===== src/rtl/fetch_queue_if.sv =====
// fetch_queue_if: fetch unit bundle of the imem request/response channels, decode queue and redirect.
interface fetch_queue_if #(
  parameter int AWIDTH = 32,
  parameter int DWIDTH = 32
);
  logic              fetch_en_i;
  logic              redirect_i;
  logic [AWIDTH-1:0] redirect_pc_i;
  logic              mem_req_valid_o;
  logic              mem_req_ready_i;
  logic [AWIDTH-1:0] mem_req_addr_o;
  logic              mem_rsp_valid_i;
  logic [DWIDTH-1:0] mem_rsp_data_i;
  logic              insn_valid_o;
  logic              insn_ready_i;
  logic [AWIDTH-1:0] pc_o;
  logic [DWIDTH-1:0] insn_o;
  modport master (
    input  fetch_en_i, redirect_i, redirect_pc_i, mem_req_ready_i,
    input  mem_rsp_valid_i, mem_rsp_data_i, insn_ready_i,
    output mem_req_valid_o, mem_req_addr_o, insn_valid_o, pc_o, insn_o
  );
  modport slave (
    output fetch_en_i, redirect_i, redirect_pc_i, mem_req_ready_i,
    output mem_rsp_valid_i, mem_rsp_data_i, insn_ready_i,
    input  mem_req_valid_o, mem_req_addr_o, insn_valid_o, pc_o, insn_o
  );
endinterface


===== src/rtl/fetch_queue.sv =====
// fetch_queue: PC owner issuing in-order imem reads, pairing responses with PCs into a decode FIFO.
module fetch_queue #(
  parameter int                DWIDTH   = 32,
  parameter int                AWIDTH   = 32,
  parameter logic [AWIDTH-1:0] BASEADDR = 'h01000000,
  parameter int                DEPTH    = 4,
  parameter int                MAX_OUT  = 2
) (
  input logic            clk,
  input logic            rst,
  fetch_queue_if.master  bus
);
  localparam int QW = $clog2(DEPTH);
  localparam int IW = (MAX_OUT > 1) ? $clog2(MAX_OUT) : 1;
  localparam int CW = $clog2(DEPTH + MAX_OUT) + 1;
  logic [AWIDTH-1:0] r_fpc;
  logic [CW-1:0]     r_cnt, r_outst, r_stale;
  logic [QW-1:0]     r_wr, r_rd;
  logic [IW-1:0]     r_iwr, r_ird;
  logic [AWIDTH-1:0] r_pcq [DEPTH];
  logic [DWIDTH-1:0] r_dq  [DEPTH];
  logic [AWIDTH-1:0] r_ipc [2**IW];
  logic              w_credit, w_req_valid, w_fire, w_rsp, w_drop, w_push, w_valid, w_pop;
  logic [CW-1:0]     w_outst_n;
  // Credits count both queued and in-flight instructions so every response always finds a free slot.
  assign w_credit    = (r_outst < CW'(MAX_OUT)) && ((r_cnt + r_outst) < CW'(DEPTH));
  assign w_req_valid = rst & bus.fetch_en_i & ~bus.redirect_i & w_credit;
  assign w_fire      = w_req_valid & bus.mem_req_ready_i;
  assign w_rsp       = bus.mem_rsp_valid_i & (r_outst != '0);
  assign w_drop      = w_rsp & ((r_stale != '0) | bus.redirect_i);
  assign w_push      = w_rsp & ~w_drop;
  assign w_valid     = r_cnt != '0;
  assign w_pop       = w_valid & bus.insn_ready_i & ~bus.redirect_i;
  assign w_outst_n   = r_outst + CW'(w_fire) - CW'(w_rsp);
  assign bus.mem_req_valid_o = w_req_valid;
  assign bus.mem_req_addr_o  = r_fpc;
  assign bus.insn_valid_o    = w_valid;
  assign bus.pc_o            = w_valid ? r_pcq[r_rd] : '0;
  assign bus.insn_o          = w_valid ? r_dq[r_rd] : '0;
  // Control state: fetch PC, in-flight and stale accounting, FIFO pointers with redirect flush.
  always_ff @(posedge clk or negedge rst) begin
    if (!rst) begin
      r_fpc   <= BASEADDR;
      r_cnt   <= '0;
      r_outst <= '0;
      r_stale <= '0;
      r_wr    <= '0;
      r_rd    <= '0;
      r_iwr   <= '0;
      r_ird   <= '0;
    end else begin
      r_fpc   <= bus.redirect_i ? (bus.redirect_pc_i & ~AWIDTH'(3)) : w_fire ? r_fpc + AWIDTH'(4) : r_fpc;
      r_iwr   <= r_iwr + IW'(w_fire);
      r_ird   <= r_ird + IW'(w_rsp);
      r_outst <= w_outst_n;
      r_stale <= bus.redirect_i ? w_outst_n : r_stale - CW'(w_rsp && (r_stale != '0));
      r_wr    <= bus.redirect_i ? '0 : r_wr + QW'(w_push);
      r_rd    <= bus.redirect_i ? '0 : r_rd + QW'(w_pop);
      r_cnt   <= bus.redirect_i ? '0 : r_cnt + CW'(w_push) - CW'(w_pop);
    end
  end
  // Storage: in-flight PCs on issue, paired {pc, insn} entries on accepted responses.
  always_ff @(posedge clk) begin
    if (w_fire) r_ipc[r_iwr] <= r_fpc;
    if (w_push) begin
      r_pcq[r_wr] <= r_ipc[r_ird];
      r_dq[r_wr]  <= bus.mem_rsp_data_i;
    end
  end
endmodule

===== src/flat_wrapper.sv =====
// flat-port wrapper written by rule: the top's interface ports become plain ports
module fetch_queue_flat 
#(
  parameter int                DWIDTH   = 32,
  parameter int                AWIDTH   = 32,
  parameter logic [AWIDTH-1:0] BASEADDR = 'h01000000,
  parameter int                DEPTH    = 4,
  parameter int                MAX_OUT  = 2
)
  (clk, rst, bus_fetch_en_i, bus_redirect_i, bus_redirect_pc_i, bus_mem_req_ready_i, bus_mem_rsp_valid_i, bus_mem_rsp_data_i, bus_insn_ready_i, bus_mem_req_valid_o, bus_mem_req_addr_o, bus_insn_valid_o, bus_pc_o, bus_insn_o);
  fetch_queue_if #(.AWIDTH(AWIDTH), .DWIDTH(DWIDTH)) bus_i ();
  input logic clk;
  input logic rst;
  input wire logic [$bits(bus_i.fetch_en_i)-1:0] bus_fetch_en_i;
  input wire logic [$bits(bus_i.redirect_i)-1:0] bus_redirect_i;
  input wire logic [$bits(bus_i.redirect_pc_i)-1:0] bus_redirect_pc_i;
  input wire logic [$bits(bus_i.mem_req_ready_i)-1:0] bus_mem_req_ready_i;
  input wire logic [$bits(bus_i.mem_rsp_valid_i)-1:0] bus_mem_rsp_valid_i;
  input wire logic [$bits(bus_i.mem_rsp_data_i)-1:0] bus_mem_rsp_data_i;
  input wire logic [$bits(bus_i.insn_ready_i)-1:0] bus_insn_ready_i;
  output wire logic [$bits(bus_i.mem_req_valid_o)-1:0] bus_mem_req_valid_o;
  output wire logic [$bits(bus_i.mem_req_addr_o)-1:0] bus_mem_req_addr_o;
  output wire logic [$bits(bus_i.insn_valid_o)-1:0] bus_insn_valid_o;
  output wire logic [$bits(bus_i.pc_o)-1:0] bus_pc_o;
  output wire logic [$bits(bus_i.insn_o)-1:0] bus_insn_o;
  assign bus_i.fetch_en_i = bus_fetch_en_i;
  assign bus_i.redirect_i = bus_redirect_i;
  assign bus_i.redirect_pc_i = bus_redirect_pc_i;
  assign bus_i.mem_req_ready_i = bus_mem_req_ready_i;
  assign bus_i.mem_rsp_valid_i = bus_mem_rsp_valid_i;
  assign bus_i.mem_rsp_data_i = bus_mem_rsp_data_i;
  assign bus_i.insn_ready_i = bus_insn_ready_i;
  assign bus_mem_req_valid_o = bus_i.mem_req_valid_o;
  assign bus_mem_req_addr_o = bus_i.mem_req_addr_o;
  assign bus_insn_valid_o = bus_i.insn_valid_o;
  assign bus_pc_o = bus_i.pc_o;
  assign bus_insn_o = bus_i.insn_o;
  fetch_queue #(.DWIDTH(DWIDTH), .AWIDTH(AWIDTH), .BASEADDR(BASEADDR), .DEPTH(DEPTH), .MAX_OUT(MAX_OUT)) u_core (.clk(clk), .rst(rst), .bus(bus_i));
endmodule

===== config.mk =====
export PLATFORM = ihp-sg13g2
export DESIGN_NAME = fetch_queue_flat
export DESIGN_NICKNAME = d
export VERILOG_FILES = /design/src/rtl/fetch_queue_if.sv /design/src/rtl/fetch_queue.sv /design/src/flat_wrapper.sv
export SDC_FILE = /design/constraint.sdc
export NUM_CORES = 1
export LEC_CHECK = 0
export ABC_CLOCK_PERIOD_IN_PS = 2000
export BUFFER_PORTS_ARGS = -buffer_cell sg13g2_buf_2
export CORE_ASPECT_RATIO = 0.7
export CORE_MARGIN = 25
export CORE_UTILIZATION = 59
export CTS_CLUSTER_DIAMETER = 100
export CTS_CLUSTER_SIZE = 5
export DETAILED_ROUTE_END_ITERATION = 6
export HOLD_SLACK_MARGIN = 0.1
export PLACE_DENSITY_LB_ADDON = 0.25
export SLEW_MARGIN = 20
export SYNTH_ARGS = -nofsm -noshare
export SYNTH_HDL_FRONTEND = slang
export SYNTH_SLANG_ARGS = --single-unit

===== constraint.sdc =====
create_clock -name clk -period 2 [get_ports clk]
set_input_delay 0.6 -clock clk [delete_from_list [all_inputs] [get_ports clk]]
set_output_delay 0.6 -clock clk [all_outputs]
set_load 0.03 [all_outputs]

## After elaboration in Yosys (flattened, before gate mapping)

Memories as Yosys holds them, arrays and structs flattened.
Index checks and enable logic that the tools add are counted.

| word-level totals | value |
|---|---|
| register bits | 50 |
| RAM bits | 320 |
| output and inout port bits | 98 |
| word-level logic and storage cells | 54 |
| memories | 3 |

Memories:

| name | depth | bits a word | read ports | clocked after memory_dff | write ports | line | text |
|---|---|---|---|---|---|---|---|
| u_core.r_dq | 4 | 32 | 1 | 0 | 1 | fetch_queue.sv:21 | `logic [DWIDTH-1:0] r_dq [DEPTH];` |
| u_core.r_pcq | 4 | 32 | 1 | 0 | 1 | fetch_queue.sv:20 | `logic [AWIDTH-1:0] r_pcq [DEPTH];` |
| u_core.r_ipc | 2 | 32 | 1 | 0 | 1 | fetch_queue.sv:22 | `logic [AWIDTH-1:0] r_ipc [2**IW];` |

| cells by class | value |
|---|---|
| add/sub/neg operators | 11 |
| $lt $le $gt $ge | 2 |
| muxes and demuxes | 12 |
| bitwise gates (word level) | 12 |
| reductions and logical operators | 6 |

Operator list:

| cell | number |
|---|---|
| 2-to-1 mux 32 bit | 4 |
| adder 32 x 3 -> 32 bit, second input constant | 1 |
| nonzero test 4 bit | 3 |
| subtractor 4 x 1 -> 4 bit | 3 |
| bitwise AND 1 bit | 9 |
| adder 4 x 1 -> 4 bit | 2 |
| 2-to-1 mux 4 bit | 2 |
| adder 2 x 1 -> 2 bit | 2 |
| adder 4 bit | 1 |
| less-than comparator 4 x 2 -> 1 bit, second input constant | 1 |
| less-than comparator 4 x 3 -> 1 bit, second input constant | 1 |
| 2-to-1 mux 1 bit | 4 |
| 2-to-1 mux 2 bit | 2 |
| adder 1 bit | 2 |
| logical AND 1 bit | 2 |
| inverter 1 bit | 2 |
| nonzero test 2 bit | 1 |
| OR 1 bit | 1 |

## Logic depth before layout (Yosys ltp)

Gate-level depths: netlist (run 1).

| logic depth | value |
|---|---|
| depth in word-level cells | 8 |
| mapped depth | 10 |
| gate-level depth less buffers | 5 |

## Worst setup path before layout (run 1)

No wires, ideal clock.

| path | value |
|---|---|
| path type | in2reg |
| from | input bus_redirect_i |
| to | memory u_core.r_ipc[0][10] |
| arrival | 1,685 ps |
| required time | 1,877 ps |
| slack | 192 ps |
| stages on the path | 9 |
| path buffers | 4 |
| path through | buf_2 > nand3b_1 > or3_2 > buf_4 > a21o_1 > buf_4 > nor2_2 > buf_8 > mux2_2 |

| between the ends | value |
|---|---|
| longest elaborated chain between the ends | 6 |

RTL lines:

| element | line | text |
|---|---|---|
| start, declared | flat_wrapper.sv:15 | `input wire logic [$bits(bus_i.redirect_i)-1:0] bus_redirect_i;` |
| inverter 1 bit | fetch_queue.sv:27 | `assign w_req_valid = rst & bus.fetch_en_i & ~bus.redirect_i & w_credit;` |
| bitwise AND 1 bit (2 in series) | fetch_queue.sv:27 |  |
| bitwise AND 1 bit | fetch_queue.sv:28 | `assign w_fire = w_req_valid & bus.mem_req_ready_i;` |
| 2-to-1 mux 1 bit | fetch_queue.sv:64 | `if (w_fire) r_ipc[r_iwr] <= r_fpc;` |
| 2-to-1 mux 1 bit (not written as such) | fetch_queue.sv:64 |  |
| end, declared | fetch_queue.sv:22 |  |

No other way between the ends.

## Worst setup path after layout (run 1)

| path | value |
|---|---|
| from | register u_core.r_rd[0] |
| to | output bus_insn_o[15] |

| between the ends | value |
|---|---|
| longest elaborated chain between the ends | 2 |

RTL lines:

| element | line | text |
|---|---|---|
| start, declared | fetch_queue.sv:18 | `logic [QW-1:0] r_wr, r_rd;` |
| start signal, assigned | fetch_queue.sv:58 | `r_rd <= bus.redirect_i ? '0 : r_rd + QW'(w_pop);` |
| memory (4 x 32 bit) | n/a |  |
| 2-to-1 mux 32 bit | fetch_queue.sv:39 | `assign bus.insn_o = w_valid ? r_dq[r_rd] : '0;` |
| end, declared | flat_wrapper.sv:25 | `output wire logic [$bits(bus_i.insn_o)-1:0] bus_insn_o;` |

No other way between the ends.

==> results.yml, run 1 <==
run_status:
  outcome: "finished, violations left"
  violations: "fanout limit"
global_routing:
  grt-ovfl-total: 0
  grt_pass1_wl_mm: 93.56
  grt_pass1_vias: 12950
  grt_antenna_before_repair: 0
  grt_usage: 0.1009
  grt_start_max_net_pins: 17
timing:
  setup_ws_ns: 0.05984
  rsz0062_at_grt: "yes"
  setup_viol: 0
  drv_fanout: 1
  period_share: 0.9701
  max_slew.worst_pin.slew_ns: 0.3696
  fin_crit_ns: 1.940
  hold_violations: 0
  fmax_mhz: 515.4
  drv_slew: 0
  fin_worst_skew_ns: 0.006501
  slew_headroom: 0.8526
synth:
  synth_comb_area_leader: "multiplexers"
  yosysUniqueCellTypes: 40
  synth_cells: 1410
  synth-simple-area-share: 0.1240
  yosys_warnings: 1
  ys_seq_area_frac: 0.5653
  synth-compound-area-share: 0.06220
  synth_xor_area_frac: 0.005646
  syn_area_sq_mm: 0.03085
  syn_area_per_cell_sq_um: 21.88
  synth-seq-cells: 356
  synthMuxAreaShare: 0.1937
worst_hold_path:
  hold_depth: 2
  min_from: "u_core.r_pcq[2][11]"
  hold_path_class: "flop to flop"
cells_and_area:
  final_cell_mix: "dfrbpq_1, tiehi, mux2_1, buf_2, buf_1"
  multi_input_area_sq_mm: 0.01190
  diodes: 0
  drive_gt1_frac: 0.1749
  nets: 2104
  syn2layout_area_growth_pct: 28.55
  fin_area_sq_mm: 0.03966
  fill_cells: 1926
  regArea_sq_mm: 0.01745
  final_common_cell: "dfrbpq_1"
placed_design:
  hpwl_mm: 44.06
  place_area_sq_mm: 0.03479
  port-buffer-count: 162
  place.gp.congestion: 0.5009
  dp_slack_ns: 0.07787
clocking:
  clock_latency_ns: 0.40
  cts.path.max_buffers: 3
  cts_hold_buf: 0
  clkSinkCount: 356
  cts_root_buffer: "buf_8"
  htreeDepth: 4
  cts-buffers-inserted: 89
  path_clk_slew_ns: 0.02
  cts_tree: "done"
die:
  io_pins: 169
  start_util: 0.5987
  core.rowCount: 50
  die-area_sq_mm: 0.07802
  tap_cells: 0
  die_w_microns: 323.3
  die_h_microns: 241.3
  coreArea_sq_mm: 0.05153
worst_setup_path:
  worstPathMaxFanout: 8
  ff2ff_path_depth: 6
  path_class: "flop to primary output"
  rr_startpoint: "u_core.bus.mem_req_addr_o[4]"
  endpoint_kind: "primary output"
  startpoint: "u_core.r_rd[0]"
  crit_required_ns: 1.40
  cp-start-kind: "flop"
  arrival_ns: 1.34
run:
  cap_viol_max_count: 0
detailed_routing:
  drtIter0Drc: 734
  viasPerCell: 5.956
  route.metal3.wl_mm: 25.50
  wl_metal4_mm: 1.269
  num_vias: 12160
  wirelength_mm: 60.72
  drc_errors: 0
  avgRoutedWirePerCell_microns: 29.75
  route.layer.metal2.wl_mm: 33.95
  drtAntennaViolNets: 0
  dr.pass1.iters: 6
pwr:
  powerDensity_mw_per_mm2: 656.6
  ir_drop_mv: 16.86
  leakage_nw: 1091
final cells by class:
type / count / share of cell area
Sequential cell: 356 / 0.4400
Timing Repair Buffer: 349 / 0.08925
Inverter: 17 / 0.002333
Clock inverter: 1 / 0.0001372
Multi-Input combinational cell: 908 / 0.3001
Clock buffer: 98 / 0.1110
Tie cell: 312 / 0.05709
metal layers:
layer	track usage	up-vias	part of all wire
Metal2	0.2561	5649	0.56
Metal5	0	-	0
Metal4	0.0009273	0	0.021
Metal3	0.1566	239	0.42
Metal1	-	6269	-
per-stage QoR:
step	power, mW	cells	hold slack (ns)	utilization	setup TNS [ns]
CTS	25.99	2035	0.2824	0.7643	0
global route	26.84	2041	0.2961	0.7697	-0.09135
floorplan	14.90	1720	0.2623	-	0
finish	26.04	2041	0.2838	0.7697	0
detailed placement	16.15	1933	0.2766	0.6752	0
global placement	16.00	1933	0.2703	0.6752	0
kinds of logic (layout without fill, tap and decap cells):
| group | count (synthesis) | count (layout) |
|---|---|---|
| buf+inv | 144 | 465 |
| simple gates | 431 | 431 |
| xor+xnor | 12 | 12 |
| flops | 356 | 356 |
| mux | 261 | 261 |
| other cells | 2 | 312 |
| compound gates | 204 | 204 |
flip-flops by register name, summed over array words and instances (netlist names):
| register | flops |
|---|---|
| u_core.bus.mem_req_addr_o | 30 |
| u_core.r_rd | 2 |
| u_core.r_wr | 2 |
| u_core.r_outst | 4 |
| u_core.r_cnt | 4 |
| u_core.r_iwr | 1 |
| u_core.r_pcq | 120 |
| u_core.r_ird | 1 |
| u_core.r_ipc | 60 |
| u_core.r_dq | 128 |
| u_core.r_stale | 4 |
cells in the mapped netlist (all sizes together):
master / n / area (sq um)
tielo: 1 / 7.258
nand4: 13 / 141.5
nor2: 88 / 642.3
a21o: 5 / 63.50
a22oi: 19 / 206.1
and3: 3 / 38.10
nand3: 49 / 444.5
xor2: 4 / 58.06
and2: 66 / 598.8
inv: 17 / 92.53
mux4: 62 / 2362
xnor2: 8 / 116.1
dfrbpq: 356 / 17440
nor4: 10 / 152.4
a21oi: 97 / 885.4
a221oi: 2 / 29.03
nor2b: 55 / 502.6
nand3b: 15 / 190.5
or3: 10 / 130.6
o21ai: 81 / 734.8
nor3: 12 / 116.1
nand2b: 10 / 90.72
tiehi: 1 / 7.258
nand2: 93 / 682.2
mux2: 199 / 3614
or4: 6 / 87.09
or2: 1 / 9.072
buf: 127 / 1408
final timing paths:
| check | slack (ns) | endpoint |
|---|---|---|
| max | 0.06 | bus_insn_o[15] |
| min | 0.28 | u_core.r_pcq[2][11] |
| max reg2reg | 0.31 | u_core.bus.mem_req_addr_o[22] |
| min reg2reg | 0.28 | u_core.r_pcq[2][11] |
| max in group asynchronous | 0.64 | u_core.r_ird |
| min in group asynchronous | 0.68 | u_core.bus.mem_req_addr_o[14] |
repair_timing:
item | 4_1_cts | 5_1_grt
setup buffers | 3 | 6
pin swaps | 2 | 5
resized for setup | 29 | 43
endpoints found under the setup margin | 62 | 57
where the power goes:
| group | internal (mW) | total (mW) | switching, mW |
|---|---|---|---|
| clock | 7.02 | 9.70 | 2.69 |
| combinational | 2.16 | 4.24 | 2.08 |
| sequential | 11.5 | 12.1 | 0.551 |
critical path, stage by stage, from the launching register on:
cell      delay (ns)
dfrbpq_2        0.19
buf_8           0.10
buf_8           0.10
buf_8           0.11
mux4_1          0.24
and2_1          0.10
buf_4           0.10
Power figures use the tool's default switching activity.
==> run 2: changes to the inputs <==
Settings changed: CAP_MARGIN from default to 5, PLACE_DENSITY_LB_ADDON 0.25 to 0.1.
==> run 2 against run 1 <==
Net effect: the run still ends with fanout limit unresolved; clock skew is 0.0021 ns lower; sequential power hardly changed; fmax is 0.56% higher; worst setup slack better by 0.011 ns; clock power hardly changed; critical endpoint is now bus_pc_o[20]; largest cell class unchanged.
==> results.yml, run 2 (synthesized netlist as in run 1, its figures left out) <==
run_status:
  outcome: "finished, violations left"
  violations: "fanout limit"
pwr:
  ir_drop_mv: 9.155
  powerDensity_mw_per_mm2: 653.8
  leakage_nw: 1072
  total_power_mw: 26.04
clocking:
  path_clk_slew_ns: 0.02
  cts.path.max_buffers: 3
  cts_hold_buf: 0
  clock_latency_ns: 0.40
  cts_root_buffer: "buf_8"
  cts-buffers-inserted: 89
  cts_tree: "done"
  clkSinkCount: 356
  htreeDepth: 4
timing:
  fmax_mhz: 518.3
  drv_slew: 0
  fin_crit_ns: 1.929
  period_share: 0.9647
  slew_headroom: 0.8501
  fin_worst_skew_ns: 0.004373
  holdWs_ns: 0.2789
  max_slew.worst_pin.slew_ns: 0.3758
  hold_violations: 0
  setup_viol: 0
  drv_fanout: 1
cells_and_area:
  diodes: 0
  fill_cells: 1982
  largest_register_ffs: 128
  regMostFlops: "u_core.r_dq"
  reg_top3: "u_core.r_dq x128, u_core.r_pcq x120, u_core.r_ipc x60"
  regArea_sq_mm: 0.01745
  final_cell_mix: "dfrbpq_1, tiehi, mux2_1, buf_2"
  nets: 2106
  multi_input_area_sq_mm: 0.01191
  final_common_cell: "dfrbpq_1"
  drive_gt1_frac: 0.1850
  syn2layout_area_growth_pct: 29.11
worst_setup_path:
  ff2ff_path_depth: 9
  rr_endpoint: "u_core.bus.mem_req_addr_o[8]"
  slowest_delay_ns: 0.29
  r2r_slack_ns: 0.31
  startpoint: "u_core.r_cnt[2]"
  endpoint_kind: "primary output"
  crit_required_ns: 1.40
  slowest_stage: "or4_1"
  rr_startpoint: "u_core.r_outst[1]"
  cp-start-kind: "flop"
  worstPathMaxFanout: 6
  path_class: "flop to primary output"
  cpMostUsedCell: "buf_4"
  arrival_ns: 1.33
  path_cells: "or4_1 > buf_4 > buf_2 > and2_1 > buf_4"
detailed_routing:
  wl_metal4_microns: 957
  wirelength_mm: 59.27
  drtAntennaViolNets: 0
  drc_errors: 0
  drtIter0Drc: 635
  route.metal3.wl_mm: 25.00
  route.layer.metal2.wl_mm: 33.31
  dr.pass1.iters: 5
  num_vias: 11970
  avgRoutedWirePerCell_microns: 29.01
  viasPerCell: 5.859
die:
  tap_cells: 0
  die-area_sq_mm: 0.07802
  die_h_microns: 241.3
  coreArea_sq_mm: 0.05153
  io_pins: 169
  die_w_microns: 323.3
  start_util: 0.5987
  core.rowCount: 50
global_routing:
  grt_pass1_wl_mm: 91.67
  grt-ovfl-total: 0
  grt_start_max_net_pins: 17
  grt_pass1_vias: 12740
  grt_antenna_before_repair: 0
  grt_usage: 0.09859
worst_hold_path:
  hold_path_class: "flop to flop"
  hold_depth: 2
  hold_end: "u_core.r_pcq[0][15]"
  min_from: "u_core.r_pcq[0][15]"
run:
  cap_viol_max_count: 0
placed_design:
  port-buffer-count: 162
  hpwl_mm: 43.54
  place.gp.congestion: 0.4851
==> run 2: cell count changes in the layout (fill, tap and decap cells not counted), moves of 3 or more <==
cell,before,now
buf_4,47,53
buf_1,115,97
buf_2,166,174
and2_2,1,4
buf_8,22,28
and2_1,65,62
==> run 2: cell type report <==
type | instances | share of cell area
Clock inverter | 1 | 0.0001366
Multi-Input combinational cell | 908 | 0.2989
Sequential cell | 356 | 0.4381
Tie cell | 312 | 0.05685
Timing Repair Buffer | 351 | 0.09315
Clock buffer | 98 | 0.1105
Inverter | 17 | 0.002323
==> run 2: how the worst max path moves through the flow <==
stage,endpoint,cells past startpoint,slack (ns)
6_report,bus_pc_o[20],5,0.07
5_1_grt,bus_pc_o[17],5,-0.02
4_1_cts,bus_pc_o[7],5,-0.02
3_5_place_dp,u_core.r_dq[3][9],8,0.07
3_3_place_gp,u_core.r_dq[0][16],8,0.08
2_1_floorplan,u_core.r_ipc[0][10],9,0.19
==> run 2: power by group <==
group | total [mW] | switching [mW] | internal (mW)
Combinational | 4.28 | 2.06 | 2.21
Sequential | 12.1 | 0.533 | 11.5
Clock | 9.68 | 2.67 | 7.02
Total | 26.0 | 5.26 | 20.8
==> run 2: what timing repair did <==
| action | 4_1_cts | 5_1_grt |
|---|---|---|
| endpoints found under the hold margin | 0 | 0 |
| resized for setup | 34 | 50 |
| setup buffers | 3 | 14 |
| setup endpoints to repair | 61 | 62 |
| pin swaps | 1 | 4 |
==> run 2: critical path, delay by kind of cell (launching register included) <==
family	cells	cell delay, ns
AND/OR/NAND/NOR	2	0.39
buffers and inverters	3	0.36
flip-flops	1	0.18
==> run 2: metal layers <==
layer,global-route usage,share of wire,vias up
Metal5,0,0,-
Metal3,0.1554,0.42,199
Metal2,0.2479,0.56,5494
Metal1,-,-,6277
Metal4,0.0001636,0.016,0
==> run 2: metrics by stage <==
step	TNS, ns	util	instances	setup slack, ns	cell area (sq um)
after floorplan	0	-	1720	0.1923	33100
after global placement	0	0.6765	1928	0.08260	34860
after detailed placement	0	0.6765	1928	0.06741	34860
after CTS	-0.05646	0.7652	2030	-0.01979	39430
after global routing	-0.2647	0.7730	2043	-0.02065	39830
final	0	0.7730	2043	0.07066	39830
==> run 3: changes to the inputs <==
Settings changed: CORE_UTILIZATION 59 to 46.
==> run 3 against run 2 <==
Net effect: the flow still finishes with violations (fanout limit); non-clock buffer count fell by 1; sequential cell count unchanged; worst setup slack improved by 0.018 ns.
==> results.yml, run 3 (synthesized netlist as in run 1, its figures left out) <==
cells_and_area:
  largest_register_ffs: 128
  regMostFlops: "u_core.r_dq"
  fin_cells: 2042
  final_common_cell: "dfrbpq_1"
  nets: 2105
  syn2layout_area_growth_pct: 27.52
  reg_top3: "u_core.r_dq x128, u_core.r_pcq x120, u_core.r_ipc x60"
  final_cell_mix: "dfrbpq_1, tiehi, buf_2, mux2_1, buf_1"
  diodes: 0
  fill_cells: 3245
  drive_gt1_frac: 0.1714
global_routing:
  grt_antenna_before_repair: 0
  grt-ovfl-total: 0
  grt_start_max_net_pins: 17
  grt_pass1_vias: 12760
  grt_pass1_wl_mm: 90.55
  grt_usage: 0.07916
worst_setup_path:
  timing.critical_path.buf_inv: 3
  cpMostUsedCell: "buf_2"
  crit_cells: 5
  slowest_stage: "mux4_1"
  crit_required_ns: 1.40
  ff2ff_path_depth: 6
  cp-start-kind: "flop"
  slowest_delay_ns: 0.24
  worstPathMaxFanout: 8
  path_class: "flop to primary output"
  path_delay_family: "buffers and inverters"
  endpoint_kind: "primary output"
  path_cells: "buf_4 > buf_2 > mux4_1 > and2_1 > buf_2"
  arrival_ns: 1.31
clocking:
  path_clk_slew_ns: 0.02
  clkSinkCount: 356
  htreeDepth: 4
  cts_hold_buf: 0
  cts-buffers-inserted: 89
  cts_tree: "done"
  cts_root_buffer: "buf_16"
  clock_latency_ns: 0.31
  cts.path.max_buffers: 3
die:
  start_util: 0.4722
  tap_cells: 0
  core.rowCount: 56
  die_w_microns: 359.5
  coreArea_sq_mm: 0.06533
  die-area_sq_mm: 0.09588
  io_pins: 169
  die_h_microns: 266.7
timing:
  setup_viol: 0
  setup_tns_ns: 0
  rsz0062_at_grt: "yes"
  fin_crit_ns: 1.912
  fmax_mhz: 523.1
  fin_worst_skew_ns: 0.004716
  period_share: 0.9558
  hold_violations: 0
  max_slew.worst_pin.slew_ns: 0.4003
  slew_headroom: 0.8404
  drv_fanout: 1
  setup_ws_ns: 0.08845
  drv_slew: 0
detailed_routing:
  num_vias: 11720
  viasPerCell: 5.737
  drc_errors: 0
  wirelength_mm: 58.06
  dr.pass1.iters: 4
  drtIter0Drc: 638
  avgRoutedWirePerCell_microns: 28.43
  drtAntennaViolNets: 0
placed_design:
  hpwl_mm: 43.92
  port-buffer-count: 162
  place.gp.congestion: 0.4770
  dp.cells: 1936
  dp_slack_ns: 0.07192
pwr:
  pwr-share-clk: 0.377
  seqPwrFrac: 0.467
  p_sw_frac: 0.1993
  internal_power_mw: 20.63
  switchingPower_mw: 5.137
  leakage_nw: 1919
  ir_drop_mv: 7.934
  total_power_mw: 25.77
  pwr-share-comb: 0.156
  powerDensity_mw_per_mm2: 655.0
run_status:
  outcome: "finished, violations left"
  violations: "fanout limit"
worst_hold_path:
  hold_path_class: "flop to flop"
  hold_depth: 2
run:
  cap_viol_max_count: 0
[run 3: area by class of cell]
cell class | instances | area, sq um | share of cell area
Sequential cell | 356 | 17440 | 0.4434
Clock buffer | 98 | 4424 | 0.1124
Timing Repair Buffer | 350 | 3217 | 0.08177
Inverter | 17 | 92.53 | 0.002352
Multi-Input combinational cell | 908 | 11900 | 0.3024
Clock inverter | 1 | 5.443 | 0.0001384
Tie cell | 312 | 2264 | 0.05755
[run 3: power by group through the flow]
stage | logic (mW) | clock network [mW] | registers (mW)
2_1_floorplan | 2.92 | 0 | 12.0
3_3_place_gp | 3.95 | 0 | 12.1
3_5_place_dp | 3.98 | 0 | 12.1
4_1_cts | 4.06 | 9.81 | 12.1
5_1_grt | 4.42 | 10.1 | 12.2
6_report | 4.01 | 9.72 | 12.0
[run 3: worst paths after layout]
check / start / endpoint / slack [ns]
worst max-delay path: u_core.r_rd[0] / bus_pc_o[14] / 0.09
worst min-delay path: u_core.r_pcq[0][31] / u_core.r_pcq[0][31] / 0.28
worst max register to register: u_core.bus.mem_req_addr_o[12] / u_core.bus.mem_req_addr_o[21] / 0.31
worst min register to register: u_core.r_pcq[0][31] / u_core.r_pcq[0][31] / 0.28
max in group asynchronous: rst / u_core.r_ird / 0.49
min in group asynchronous: rst / u_core.bus.mem_req_addr_o[12] / 0.76
[run 3: metal layers]
| metal | wire length (microns) | part of all wire | track usage | vias up |
|---|---|---|---|---|
| Metal1 | - | - | - | 6286 |
| Metal2 | 31020 | 0.53 | 0.1852 | 5310 |
| Metal3 | 26490 | 0.46 | 0.1356 | 112 |
| Metal4 | 461 | 0.0079 | 0 | 7 |
| Metal5 | 92 | 0.0016 | 0 | - |
[run 3: through the flow]
step / util / hold slack (ns) / cell area, sq um
floorplan: - / 0.2623 / 33100
global placement: 0.5318 / 0.2716 / 34750
detailed placement: 0.5318 / 0.2768 / 34750
CTS: 0.6009 / 0.2827 / 39260
global route: 0.6022 / 0.2943 / 39340
finish: 0.6022 / 0.2807 / 39340
[run 3: timing repair]
action                     4_1_cts  5_1_grt
pin swaps                        1        1
setup endpoints to repair       51       52
cloned                           0        0
resized for setup               14       11
setup buffers                    3        4
[run 3: worst register-to-register path: cells and delay by family (launching register included)]
family                 cells  stage delay, ns
DFF                        1            0.26
and+or+nand+nor            4            1.06
AOI/OAI and AO/OA          1            0.10
buffers and inverters      1            0.15
